===== src/rtl/mem_fifo_ctrl.sv =====
`default_nettype none
// ============================================================================
//  Module      : mem_fifo_ctrl
//  Description : Valid/ready FIFO controller driving an external dual-address
//                memory with combinational read. Owns the write/read pointers
//                and the memory occupancy count, and adds a one-word
//                registered output stage in front of the consumer.
//
//  Parameters  : ADDR_LEN  - memory address width
//                WORD_SIZE - data width
//                MEM_SIZE  - memory depth in words (2 .. 2**ADDR_LEN)
//
//  Ports       : clk, rst (async, active-high), flush (sync clear)
//                push_valid/push_ready/push_data - producer side
//                pop_valid/pop_ready/pop_data    - consumer side (registered)
//                count/empty/full                - status, from registers only
//                mem_w_addr/mem_w_en/mem_data_in - memory write port
//                mem_r_addr/mem_r_en/mem_data_out- memory read port
//
//  Options     : `define MEM_FIFO_MONITOR_EN compiles in simulation-only
//                push/pop trace and consistency checks.
//
//  Revision    : 1.0 - initial release
// ============================================================================
module mem_fifo_ctrl #(
    parameter int ADDR_LEN  = 5,
    parameter int WORD_SIZE = 32,
    parameter int MEM_SIZE  = 32
) (
    input  logic                  clk,
    input  logic                  rst,
    input  logic                  flush,
    input  logic                  push_valid,
    output logic                  push_ready,
    input  logic [WORD_SIZE-1:0]  push_data,
    output logic                  pop_valid,
    input  logic                  pop_ready,
    output logic [WORD_SIZE-1:0]  pop_data,
    output logic [ADDR_LEN:0]     count,
    output logic                  empty,
    output logic                  full,
    output logic [ADDR_LEN-1:0]   mem_w_addr,
    output logic                  mem_w_en,
    output logic [WORD_SIZE-1:0]  mem_data_in,
    output logic [ADDR_LEN-1:0]   mem_r_addr,
    output logic                  mem_r_en,
    input  logic [WORD_SIZE-1:0]  mem_data_out
);

    localparam logic [ADDR_LEN:0]   C_MEM_SIZE = (ADDR_LEN+1)'(MEM_SIZE);
    localparam logic [ADDR_LEN-1:0] C_LAST_PTR = ADDR_LEN'(MEM_SIZE - 1);

    logic [ADDR_LEN-1:0]  r_wr_ptr;
    logic [ADDR_LEN-1:0]  r_rd_ptr;
    logic [ADDR_LEN:0]    r_mem_cnt;
    logic                 r_out_valid;
    logic [WORD_SIZE-1:0] r_out_data;

    logic w_push_ready;
    logic w_push;
    logic w_pop;
    logic w_fetch;

    // Pointer increment with explicit wrap so non power-of-two depths work.
    function automatic logic [ADDR_LEN-1:0] f_next_ptr(input logic [ADDR_LEN-1:0] ptr);
        return (ptr == C_LAST_PTR) ? '0 : ptr + 1'b1;
    endfunction

    // push_ready looks only at registered occupancy, never at pop_ready, so a
    // full FIFO only reopens in the cycle after a fetch has freed a slot.
    assign w_push_ready = !flush && (r_mem_cnt < C_MEM_SIZE);
    assign w_push       = push_valid && w_push_ready;
    assign w_pop        = r_out_valid && pop_ready;
    // Fetch needs a stored word, so it can never coincide with a write to the
    // same address (that would require mem_cnt == 0).
    assign w_fetch      = !flush && (r_mem_cnt != '0) && (!r_out_valid || w_pop);

    assign push_ready  = w_push_ready;
    assign mem_w_en    = w_push;
    assign mem_w_addr  = r_wr_ptr;
    assign mem_data_in = push_data;
    assign mem_r_en    = w_fetch;
    assign mem_r_addr  = r_rd_ptr;

    assign pop_valid = r_out_valid;
    assign pop_data  = r_out_data;
    assign count     = r_mem_cnt + (ADDR_LEN+1)'(r_out_valid);
    assign empty     = (r_mem_cnt == '0) && !r_out_valid;
    assign full      = (r_mem_cnt == C_MEM_SIZE);

    always_ff @(posedge clk or posedge rst) begin
        if (rst) begin
            r_wr_ptr    <= '0;
            r_rd_ptr    <= '0;
            r_mem_cnt   <= '0;
            r_out_valid <= 1'b0;
            r_out_data  <= '0;
        end else if (flush) begin
            // A pop in this cycle still completes at the consumer; the
            // output stage is then simply dropped along with everything else.
            r_wr_ptr    <= '0;
            r_rd_ptr    <= '0;
            r_mem_cnt   <= '0;
            r_out_valid <= 1'b0;
        end else begin
            if (w_push) begin
                r_wr_ptr <= f_next_ptr(r_wr_ptr);
            end
            if (w_fetch) begin
                r_out_data  <= mem_data_out;
                r_out_valid <= 1'b1;
                r_rd_ptr    <= f_next_ptr(r_rd_ptr);
            end else if (w_pop) begin
                r_out_valid <= 1'b0;
            end
            case ({w_push, w_fetch})
                2'b10:   r_mem_cnt <= r_mem_cnt + 1'b1;
                2'b01:   r_mem_cnt <= r_mem_cnt - 1'b1;
                default: r_mem_cnt <= r_mem_cnt;
            endcase
        end
    end

`ifdef MEM_FIFO_MONITOR_EN
    always @(posedge clk) begin
        if (!rst) begin
            if (w_push) begin
                $display("[FIFO] push %0d %h", mem_w_addr, push_data);
            end
            if (w_pop) begin
                $display("[FIFO] pop %h", r_out_data);
            end
            if (r_mem_cnt > C_MEM_SIZE) begin
                $error("[FIFO] occupancy %0d exceeds depth %0d", r_mem_cnt, MEM_SIZE);
            end
            if (mem_w_en && mem_r_en && (mem_w_addr == mem_r_addr)) begin
                $error("[FIFO] simultaneous read and write at address %0d", mem_w_addr);
            end
        end
    end
`else
    // Monitor disabled: no simulation-only code.
`endif

endmodule
`default_nettype wire


===== config.mk =====
export PLATFORM = asap7
export DESIGN_NAME = mem_fifo_ctrl
export DESIGN_NICKNAME = d
export VERILOG_FILES = /design/src/rtl/mem_fifo_ctrl.sv
export SDC_FILE = /design/constraint.sdc
export NUM_CORES = 1
export LEC_CHECK = 0
export ABC_CLOCK_PERIOD_IN_PS = 810
export BUFFER_PORTS_ARGS = -buffer_cell BUFx3_ASAP7_75t_R
export CELL_PAD_IN_SITES_DETAIL_PLACEMENT = 0
export CELL_PAD_IN_SITES_GLOBAL_PLACEMENT = 2
export CORE_ASPECT_RATIO = 1.2
export CORE_MARGIN = 1.5
export CORE_UTILIZATION = 31
export CORNER = TC
export DETAILED_ROUTE_END_ITERATION = 16
export MAX_ROUTING_LAYER = M5
export PLACE_DENSITY_LB_ADDON = 0.1
export RECOVER_POWER = 50
export SLEW_MARGIN = 20
export SYNTH_ARGS = -nofsm -noshare
export SYNTH_HDL_FRONTEND = slang
export SYNTH_SLANG_ARGS = --single-unit

===== constraint.sdc =====
# times in ps, capacitances in fF
create_clock -name clk -period 810 [get_ports clk]
set_input_delay 121.5 -clock clk [delete_from_list [all_inputs] [get_ports clk]]
set_output_delay 121.5 -clock clk [all_outputs]
set_load 2 [all_outputs]

==> flow_metrics.py, run 1 <==
metrics = {
    "outcome": {
        "status": "finished, violations left",
        "failed_checks": "max-slew violations",
    },
    "floorplan": {
        "die_h_um": 15.8,
        "placementRows": 46,
        "die_area_um2": 215,
        "start_util_pct": 32.0,
        "fp.dieW_um": 13.6,
        "core_um2": 131,
        "ios": 155,
    },
    "synthesis": {
        "ys_warn_count": 1,
        "synth_top_area_share_pct": 44.2,
        "synth_area_um2": 42.0,
        "netlist_instances": 317,
        "synth_commonest_cells": "INVx1 (54), DFFASRHQNx1 (49), BUFx2 (40)",
        "synthDistinctLibCells": 37,
        "syn_area_per_cell_um2": 0.133,
        "synth_top_area_cell": "DFFASRHQNx1",
        "ys_top_cells_by_area": "DFFASRHQNx1 (44%), OA21x2 (8.7%), OR2x2 (7.1%)",
        "ys_seq_area_share_pct": 44.2,
        "synthArstFlopShare_pct": 100,
        "yosysMostFrequentCell": "INVx1",
        "synth_ff_type": "DFFASRHQNx1",
        "synth_seq_cells": 49,
    },
    "route": {
        "wl_per_cell_um": 1.90,
        "m4WireLength_um": 83,
        "ant_nets": 0,
        "wl_um": 961,
        "vias": 2852,
        "wl_m2_um": 398,
        "dr.pass1.iters": 2,
        "drt_iter0_markers": 35,
        "m3_length_um": 411,
        "avgViaCountPerCell": 5.65,
        "drc": 0,
    },
    "clocking": {
        "tritoncts": "built",
        "cts.clk_slew.worst_paths_ps": 28,
        "clkSinkCount": 49,
        "postCtsSetupBuffers": 0,
        "ctsResizeCount": 0,
        "cts.path.max_buffers": 2,
        "cts_hold_buf": 0,
        "cts_made_buffers": 5,
        "clockRootBuffer": "BUFx4",
        "htreeDepth": 2,
        "clk_latency_ps": 59,
    },
    "setup_path": {
        "worst-endpoint-arrival_ps": 413,
        "r2r_setup_slack_ps": 299,
        "worst_ep_required_time_ps": 689,
        "r2r_cells": 9,
        "reg2reg_from": "r_mem_cnt[1]",
        "r2r_end": "r_mem_cnt[4]",
        "timing_worst_setup_path_type": "register to primary output",
        "worstPathMaxFanout": 45,
        "end_kind": "primary output",
        "start_kind": "register",
    },
    "finish": {
        "drive_gt1_share_pct": 47.2,
        "n_antenna_cell": 0,
        "final_net_count": 482,
        "area_growth_pct": 20.9,
        "utilization_pct": 38.6,
    },
    "global_routing": {
        "grt_pass1_wl_um": 1450,
        "grt_max_degree": 50,
        "grt_pass1_vias": 2802,
        "grt_util_all_layers_pct": 7.02,
        "gr-total-overflow": 0,
    },
    "timing": {
        "worst_pin_slew_ps": 429,
        "fin_skew_ps": 3.57,
        "fmax_ghz": 1.87,
        "hold_viol": 0,
        "finalCriticalPeriod_ps": 534,
        "tns_ps": 0,
        "period_share_pct": 65.9,
        "relSlewSlack_pct": -34.1,
        "slew_viol_final": 50,
        "rsz0062_at_grt": "false",
        "setup_violations": 0,
    },
    "power_and_ir_drop": {
        "switchingPower_mw": 0.136,
        "internal_power_mw": 0.224,
        "power_density_mw_per_mm2": 7080,
        "total_power_mw": 0.360,
        "leakagePower_nw": 37.9,
        "p_comb_share_pct": 53.4,
        "seq_power_share_pct": 36.0,
        "clkPwrFrac_pct": 10.6,
        "ir_drop_uv": 2100,
        "p_sw_share_pct": 37.8,
    },
    "hold_path": {
        "hold_depth": 1,
        "hold_path.class": "register to register",
        "min_from": "mem_w_addr[0]",
        "hold_path_end": "mem_w_addr[0]",
    },
    "job": {
        "maxCapViolCount": 0,
    },
    "place": {
        "gp_routability_congestion": 0.538,
        "hpwlAfterDp_um": 679,
        "portBuffers": 90,
    },
}
## worst max-delay path, cell delays in order, from the launching register on
cell	delay (ps)
DFFASRHQNx1	98
AND5x1	63
AO221x1	33
BUFx3	57
INVx5	54
BUFx3	39
## worst max path at each step
| stage | start | end | slack, ps | cells past startpoint |
|---|---|---|---|---|
| 6_report | r_mem_cnt[1] | mem_r_en | 276 | 5 |
| 3_3_place_gp | flush | r_mem_cnt[4] | 294 | 11 |
| 5_1_grt | r_mem_cnt[1] | mem_r_en | 254 | 5 |
| 2_1_floorplan | flush | r_mem_cnt[4] | 349 | 13 |
| 3_5_place_dp | flush | r_mem_cnt[4] | 295 | 11 |
| 4_1_cts | r_mem_cnt[1] | mem_r_en | 273 | 5 |
## cell type report
cell class / count / area, um2
Tie cell: 49 / 2.14
Clock inverter: 1 / 0.0875
Sequential cell: 49 / 18.6
Tap cell: 92 / 2.68
Multi-Input combinational cell: 159 / 16.2
Timing Repair Buffer: 91 / 7.83
Clock buffer: 7 / 0.656
Inverter: 57 / 2.57
Fill cell: 710 / 80.7
## layout by cell type (no fill, tap or decap), drive strengths merged, types with 2 or more instances in the layout
| master | n |
|---|---|
| AND2 | 10 |
| AO221 | 2 |
| AND4 | 2 |
| OA21 | 36 |
| TIEHI | 49 |
| BUF | 98 |
| XNOR2 | 10 |
| OR5 | 2 |
| NOR2 | 5 |
| OA211 | 2 |
| OAI21 | 5 |
| OR2 | 34 |
| OR3 | 11 |
| INV | 58 |
| AND3 | 7 |
| DFFASRHQN | 49 |
| OR4 | 4 |
| AOI22 | 2 |
| AO21 | 8 |
| NAND2 | 11 |
| AOI21 | 2 |
## layer usage
metal | share of wire (%) | GRT usage [%] | vias to the layer above
M7 | 0 | - | -
M6 | 0 | - | 0
M5 | 7.2 | 2.66 | 0
M4 | 8.6 | 2.23 | 107
M3 | 43 | 9.76 | 149
M2 | 41 | 12.0 | 1509
M1 | - | - | 1087
## stage by stage
step,area [um2],hold WS (ps),setup slack (ps),std cells
6_report,50.8,68.4,276,505
5_1_grt,50.8,70.1,254,505
4_1_cts,51.1,68.4,273,505
3_5_place_dp,50.4,68.8,295,497
3_3_place_gp,50.4,68.9,294,497
2_1_floorplan,44.1,65.3,349,365
## state kept, by name, indices dropped and copies added (netlist names)
name,flops
mem_w_addr,5
mem_r_addr,5
pop_data,32
r_mem_cnt,6
pop_valid,1
## kinds of logic after synthesis
family                   synth area share (%)
buffers and inverters                    16.6
AO/OA/AOI/OAI                            14.9
AND/OR/NAND/NOR                          19.4
other                                   0.104
adder cells (fa/ha/maj)                 0.486
flip-flops                               44.2
XOR/XNOR                                 4.27
## power by group through the flow
stage | Sequential [mW] | Clock (mW) | Combinational [mW]
floorplan | 0.121 | 0 | 0.161
global placement | 0.132 | 0 | 0.199
detailed placement | 0.132 | 0 | 0.198
CTS | 0.130 | 0.0395 | 0.199
global route | 0.131 | 0.0418 | 0.204
finish | 0.129 | 0.0382 | 0.192
Note: power is estimated with default switching activity, not from simulation.
==> inputs of run 2 (changes only) <==
- ABC_CLOCK_PERIOD_IN_PS: 810 -> 500
- CORE_UTILIZATION: 31 -> 29
- clock period: 810 -> 500 ps (I/O delays scaled with it)
==> run 2 against run 1 <==
  * The flow still finishes with violations (max-slew violations)
  * Sequential power increased by 57%
  * First-iteration DRC count increased by 31%
  * Core utilization decreased by 2.7 points
  * Critical path depth stayed put
  * Clock skew is 0.64 ps higher
  * Sequential share of layout area down 0.24 points
  * Non-clock buffer count rose by 3
==> flow_metrics.py, run 2 (same netlist as run 1, synthesis figures left out) <==
metrics = {
    "floorplan": {
        "core_um2": 142,
        "die_area_um2": 226,
        "die_h_um": 16.2,
        "start_util_pct": 29.6,
        "placementRows": 48,
        "fp.dieW_um": 14.0,
        "ios": 155,
    },
    "route": {
        "avgViaCountPerCell": 5.65,
        "drt_iter0_markers": 46,
        "wl_per_cell_um": 1.89,
        "dr.pass1.iters": 3,
        "ant_nets": 0,
        "wl_m2_um": 406,
        "drc": 0,
        "wl_um": 966,
        "m3_length_um": 406,
        "m4WireLength_um": 72,
        "vias": 2888,
    },
    "global_routing": {
        "grt_util_m3_pct": 8.82,
        "grt_util_all_layers_pct": 6.67,
        "grt_pass1_vias": 2725,
        "grt_max_degree": 50,
        "busiest_layer": "M2",
        "grt_pass1_wl_um": 1480,
        "gr-total-overflow": 0,
        "grt_util_m2_pct": 11.7,
        "use_m4_pct": 2.16,
    },
    "place": {
        "dp.cells": 504,
        "portBuffers": 90,
        "gp_routability_congestion": 0.531,
        "hpwlAfterDp_um": 694,
    },
    "clocking": {
        "clk_latency_ps": 60,
        "ctsResizeCount": 0,
        "cts_hold_buf": 0,
        "cts.clk_slew.worst_paths_ps": 30,
        "cts_made_buffers": 5,
        "clkSinkCount": 49,
        "cts.path.max_buffers": 2,
        "htreeDepth": 2,
        "tritoncts": "built",
        "clockRootBuffer": "BUFx4",
        "postCtsSetupBuffers": 0,
    },
    "finish": {
        "fillCellCount": 778,
        "n_antenna_cell": 0,
        "layout_commonest_cell": "BUFx3",
        "drive_gt1_share_pct": 47.7,
        "final_net_count": 485,
        "final_cell_mix": "BUFx3 (84), INVx1 (54), DFFASRHQNx1 (49), TIEHIx1 (49), OA21x2 (36)",
        "final_cells": 511,
        "area_growth_pct": 21.7,
        "largest_register_ffs": 32,
    },
    "power_and_ir_drop": {
        "clkPwrFrac_pct": 10.4,
        "switchingPower_mw": 0.223,
        "p_sw_share_pct": 38.0,
        "power_density_mw_per_mm2": 11500,
        "internal_power_mw": 0.364,
        "seq_power_share_pct": 34.4,
        "p_comb_share_pct": 55.2,
        "ir_drop_uv": 2990,
        "leakagePower_nw": 38.3,
    },
    "setup_path": {
        "worstPathMaxFanout": 44,
        "start_kind": "register",
        "crit_top_cell": "BUFx3",
        "r2r_end": "r_mem_cnt[4]",
        "r2r_cells": 10,
        "slowest_stage": "DFFASRHQNx1",
        "path_cells": "AND5x1 > AO221x1 > INVx5 > BUFx3 > BUFx3",
        "timing_worst_setup_path_type": "register to primary output",
        "reg2reg_from": "r_mem_cnt[3]",
        "r2r_setup_slack_ps": 99,
        "crit_family": "buffers and inverters",
        "end_kind": "primary output",
        "worst-endpoint-arrival_ps": 369,
        "worst_ep_required_time_ps": 425,
        "cp_num_buf_inv": 3,
        "max_stage_delay_ps": 92,
    },
    "timing": {
        "worst_pin_slew_ps": 428,
        "fmax_ghz": 2.25,
        "tns_ps": 0,
        "setup_violations": 0,
        "finalCriticalPeriod_ps": 444,
        "relSlewSlack_pct": -33.7,
        "hold_viol": 0,
        "slew_viol_final": 50,
        "period_share_pct": 88.9,
        "fin_skew_ps": 4.21,
        "rsz0062_at_grt": "false",
    },
    "hold_path": {
        "hold_path.class": "primary input to register",
        "hold_depth": 2,
        "min_from": "flush",
        "hold_path_end": "r_mem_cnt[5]",
    },
    "outcome": {
        "status": "finished, violations left",
        "failed_checks": "max-slew violations",
    },
    "job": {
        "maxCapViolCount": 0,
    },
}
[run 2: worst register-to-register path, stage by stage (launching register included)]
cell and delay, ps:
DFFASRHQNx1 92, AND5x1 50, AO221x1 45, INVx5 11, NAND2x1 12, FAx1 48, INVx1 24, OR3x1 32
AO21x1 27, AO21x1 26, AOI22x1 14
[run 2: area by class of cell]
type                    count  area, um2  area share, %
well taps                  96       2.80           5.48
inverters                  57       2.58           5.05
clock buffers               5      0.510          0.998
multi-input cells         159       16.2           31.8
clock inverters             2      0.190          0.371
tie cells                  49       2.14           4.19
flip-flops and latches     49       18.6           36.3
repair buffers             94       8.08           15.8
[run 2: power groups by stage]
stage	Clock, mW	Combinational, mW	Sequential [mW]
finish	0.0612	0.324	0.202
CTS	0.0642	0.336	0.202
global route	0.0676	0.343	0.204
global placement	0	0.335	0.206
detailed placement	0	0.334	0.206
floorplan	0	0.260	0.197
[run 2: stage by stage]
stage	hold WS, ps	area [um2]	power [mW]	utilization (%)	worst slack, ps
floorplan	65.3	44.1	0.457	-	63.7
global placement	68.9	50.8	0.542	35.7	103
detailed placement	68.8	50.8	0.541	35.7	101
CTS	27.4	51.5	0.603	36.2	53.6
global route	27.9	51.1	0.615	36.0	37.5
finish	29.0	51.1	0.587	36.0	55.7
[run 2: worst max path at each step]
| stage | slack (ps) | depth (start not counted) | to | start |
|---|---|---|---|---|
| 6_report | 56 | 5 | mem_r_en | r_mem_cnt[2] |
| 5_1_grt | 38 | 5 | mem_r_en | r_mem_cnt[2] |
| 4_1_cts | 54 | 5 | mem_r_en | r_mem_cnt[3] |
| 3_5_place_dp | 101 | 10 | r_mem_cnt[4] | r_mem_cnt[3] |
| 3_3_place_gp | 103 | 10 | r_mem_cnt[4] | r_mem_cnt[3] |
| 2_1_floorplan | 64 | 14 | r_mem_cnt[4] | r_mem_cnt[1] |
[run 2: per-layer routing]
metal	vias to the layer above	share of wire (%)
M1	1092	-
M2	1537	42
M3	138	42
M4	121	7.5
M5	0	8.3
M6	0	0
M7	-	0
==> inputs of run 3 (changes only) <==
- PLACE_DENSITY_LB_ADDON: 0.1 -> 0.25
==> run 3 against run 2 <==
  * The flow still finishes with violations (max-slew violations)
  * Via count rose by 0.62%
  * Critical path type unchanged
  * Wire length is 4.0% lower
  * Combinational power about the same
==> flow_metrics.py, run 3 (same netlist as run 1, synthesis figures left out) <==
metrics = {
    "outcome": {
        "status": "finished, violations left",
        "failed_checks": "max-slew violations",
    },
    "route": {
        "drc": 0,
        "ant_nets": 0,
        "wl_per_cell_um": 1.81,
        "drt_iter0_markers": 51,
        "dr.pass1.iters": 2,
        "vias": 2906,
        "avgViaCountPerCell": 5.68,
        "wl_um": 927,
    },
    "power_and_ir_drop": {
        "leakagePower_nw": 38.8,
        "power_density_mw_per_mm2": 11600,
        "seq_power_share_pct": 33.7,
        "p_comb_share_pct": 54.0,
        "ir_drop_uv": 3240,
        "internal_power_mw": 0.377,
        "switchingPower_mw": 0.221,
        "clkPwrFrac_pct": 12.3,
        "p_sw_share_pct": 37.0,
        "total_power_mw": 0.599,
    },
    "setup_path": {
        "timing_worst_setup_path_type": "register to primary output",
        "crit_start": "r_mem_cnt[3]",
        "worst-endpoint-arrival_ps": 369,
        "path_cells": "AND5x1 > AO221x1 > INVx5 > BUFx3 > BUFx3",
        "crit_top_cell": "BUFx3",
        "slowest_stage": "DFFASRHQNx1",
        "r2r_end": "r_mem_cnt[4]",
        "worstPathMaxFanout": 44,
        "start_kind": "register",
        "max_stage_delay_ps": 92,
        "reg2reg_from": "r_mem_cnt[3]",
        "worst_ep_required_time_ps": 425,
        "r2r_setup_slack_ps": 100,
        "r2r_cells": 10,
        "end_kind": "primary output",
    },
    "finish": {
        "largest_register_ffs": 32,
        "fillCellCount": 755,
        "final_cell_mix": "BUFx3 (84), INVx1 (54), DFFASRHQNx1 (49), TIEHIx1 (49), OA21x2 (36)",
        "layout_commonest_cell": "BUFx3",
        "n_antenna_cell": 0,
        "final_cells": 512,
        "drive_gt1_share_pct": 47.8,
        "final_net_count": 485,
        "multi_input_area_um2": 16.2,
        "area_growth_pct": 22.3,
        "seqCellArea_um2": 18.6,
    },
    "global_routing": {
        "gr-total-overflow": 0,
        "grt_util_all_layers_pct": 6.28,
        "grt_max_degree": 50,
        "grt_pass1_wl_um": 1390,
        "grt_pass1_vias": 2665,
    },
    "timing": {
        "fmax_ghz": 2.25,
        "rsz0062_at_grt": "false",
        "finalCriticalPeriod_ps": 444,
        "worst_pin_slew_ps": 431,
        "fin_skew_ps": 4.33,
        "relSlewSlack_pct": -34.7,
        "setup_ws_ps": 56.4,
        "setup_violations": 0,
        "period_share_pct": 88.7,
        "hold_viol": 0,
        "slew_viol_final": 50,
        "tns_ps": 0,
    },
    "clocking": {
        "postCtsSetupBuffers": 0,
        "tritoncts": "built",
        "ctsResizeCount": 0,
        "clockRootBuffer": "BUFx4",
        "clkSinkCount": 49,
        "htreeDepth": 2,
        "cts.path.max_buffers": 2,
        "cts_made_buffers": 5,
        "cts.clk_slew.worst_paths_ps": 28,
        "cts_hold_buf": 0,
        "clk_latency_ps": 59,
    },
    "place": {
        "portBuffers": 90,
        "gp_routability_congestion": 0.528,
        "pre_cts_ws_ps": 98.9,
        "hpwlAfterDp_um": 670,
        "dp.cells": 504,
    },
    "floorplan": {
        "core_um2": 142,
        "placementRows": 48,
        "die_h_um": 16.2,
        "start_util_pct": 29.6,
        "fp.dieW_um": 14.0,
        "die_area_um2": 226,
        "ios": 155,
    },
    "hold_path": {
        "hold_depth": 2,
        "min_from": "flush",
        "hold_path.class": "primary input to register",
        "hold_path_end": "r_mem_cnt[5]",
    },
    "job": {
        "maxCapViolCount": 0,
    },
}
[run 3: cell types whose count changed in the layout (fill, tap and decap cells not counted), sizes merged]
cell  delta
INV      -1
BUF      +2
[run 3: how the worst max path moves through the flow]
stage | end | slack, ps | depth (start not counted)
6_report | mem_r_en | 56 | 5
5_1_grt | mem_r_en | 43 | 5
4_1_cts | mem_r_en | 57 | 5
3_5_place_dp | r_mem_cnt[4] | 99 | 10
3_3_place_gp | r_mem_cnt[4] | 105 | 10
2_1_floorplan | r_mem_cnt[4] | 64 | 14
[run 3: cell type report]
cell class | count | area share, %
sequential | 49 | 36.1
multi-input combinational | 159 | 31.6
timing repair buffer | 94 | 15.7
tap | 96 | 5.45
inverter | 57 | 5.02
tie | 49 | 4.17
clock buffer | 7 | 1.73
clock inverter | 1 | 0.199
[run 3: layer usage]
| metal | up-vias | routed length, um | GRT usage, % |
|---|---|---|---|
| M7 | - | 0 | - |
| M6 | 0 | 0 | - |
| M3 | 161 | 394 | 8.66 |
| M5 | 0 | 74 | 2.59 |
| M2 | 1541 | 381 | 10.6 |
| M1 | 1093 | - | - |
| M4 | 111 | 77 | 2.04 |
[run 3: through the flow]
step           cell area, um2  utilization [%]  hold WS (ps)
2_1_floorplan            44.1                -          65.3
3_3_place_gp             50.8             35.7          69.1
3_5_place_dp             50.8             35.7          68.4
4_1_cts                  51.7             36.4          27.1
5_1_grt                  51.4             36.2          26.5
6_report                 51.4             36.2          28.3
[run 3: power groups by stage]
stage                     combinational, mW  clock, mW  sequential [mW]
after detailed placement              0.333          0            0.206
after global routing                  0.342     0.0793            0.204
after floorplan                       0.260          0            0.197
after CTS                             0.335     0.0761            0.202
after global placement                0.334          0            0.206
final                                 0.323     0.0735            0.202
[run 3: worst max-delay path, delay by kind of cell (launching register included)]
kind                   cells  cell delay, ps
AOI/OAI and AO/OA          1              46
buffers and inverters      3             102
DFF                        1              92
and+or+nand+nor            1              60
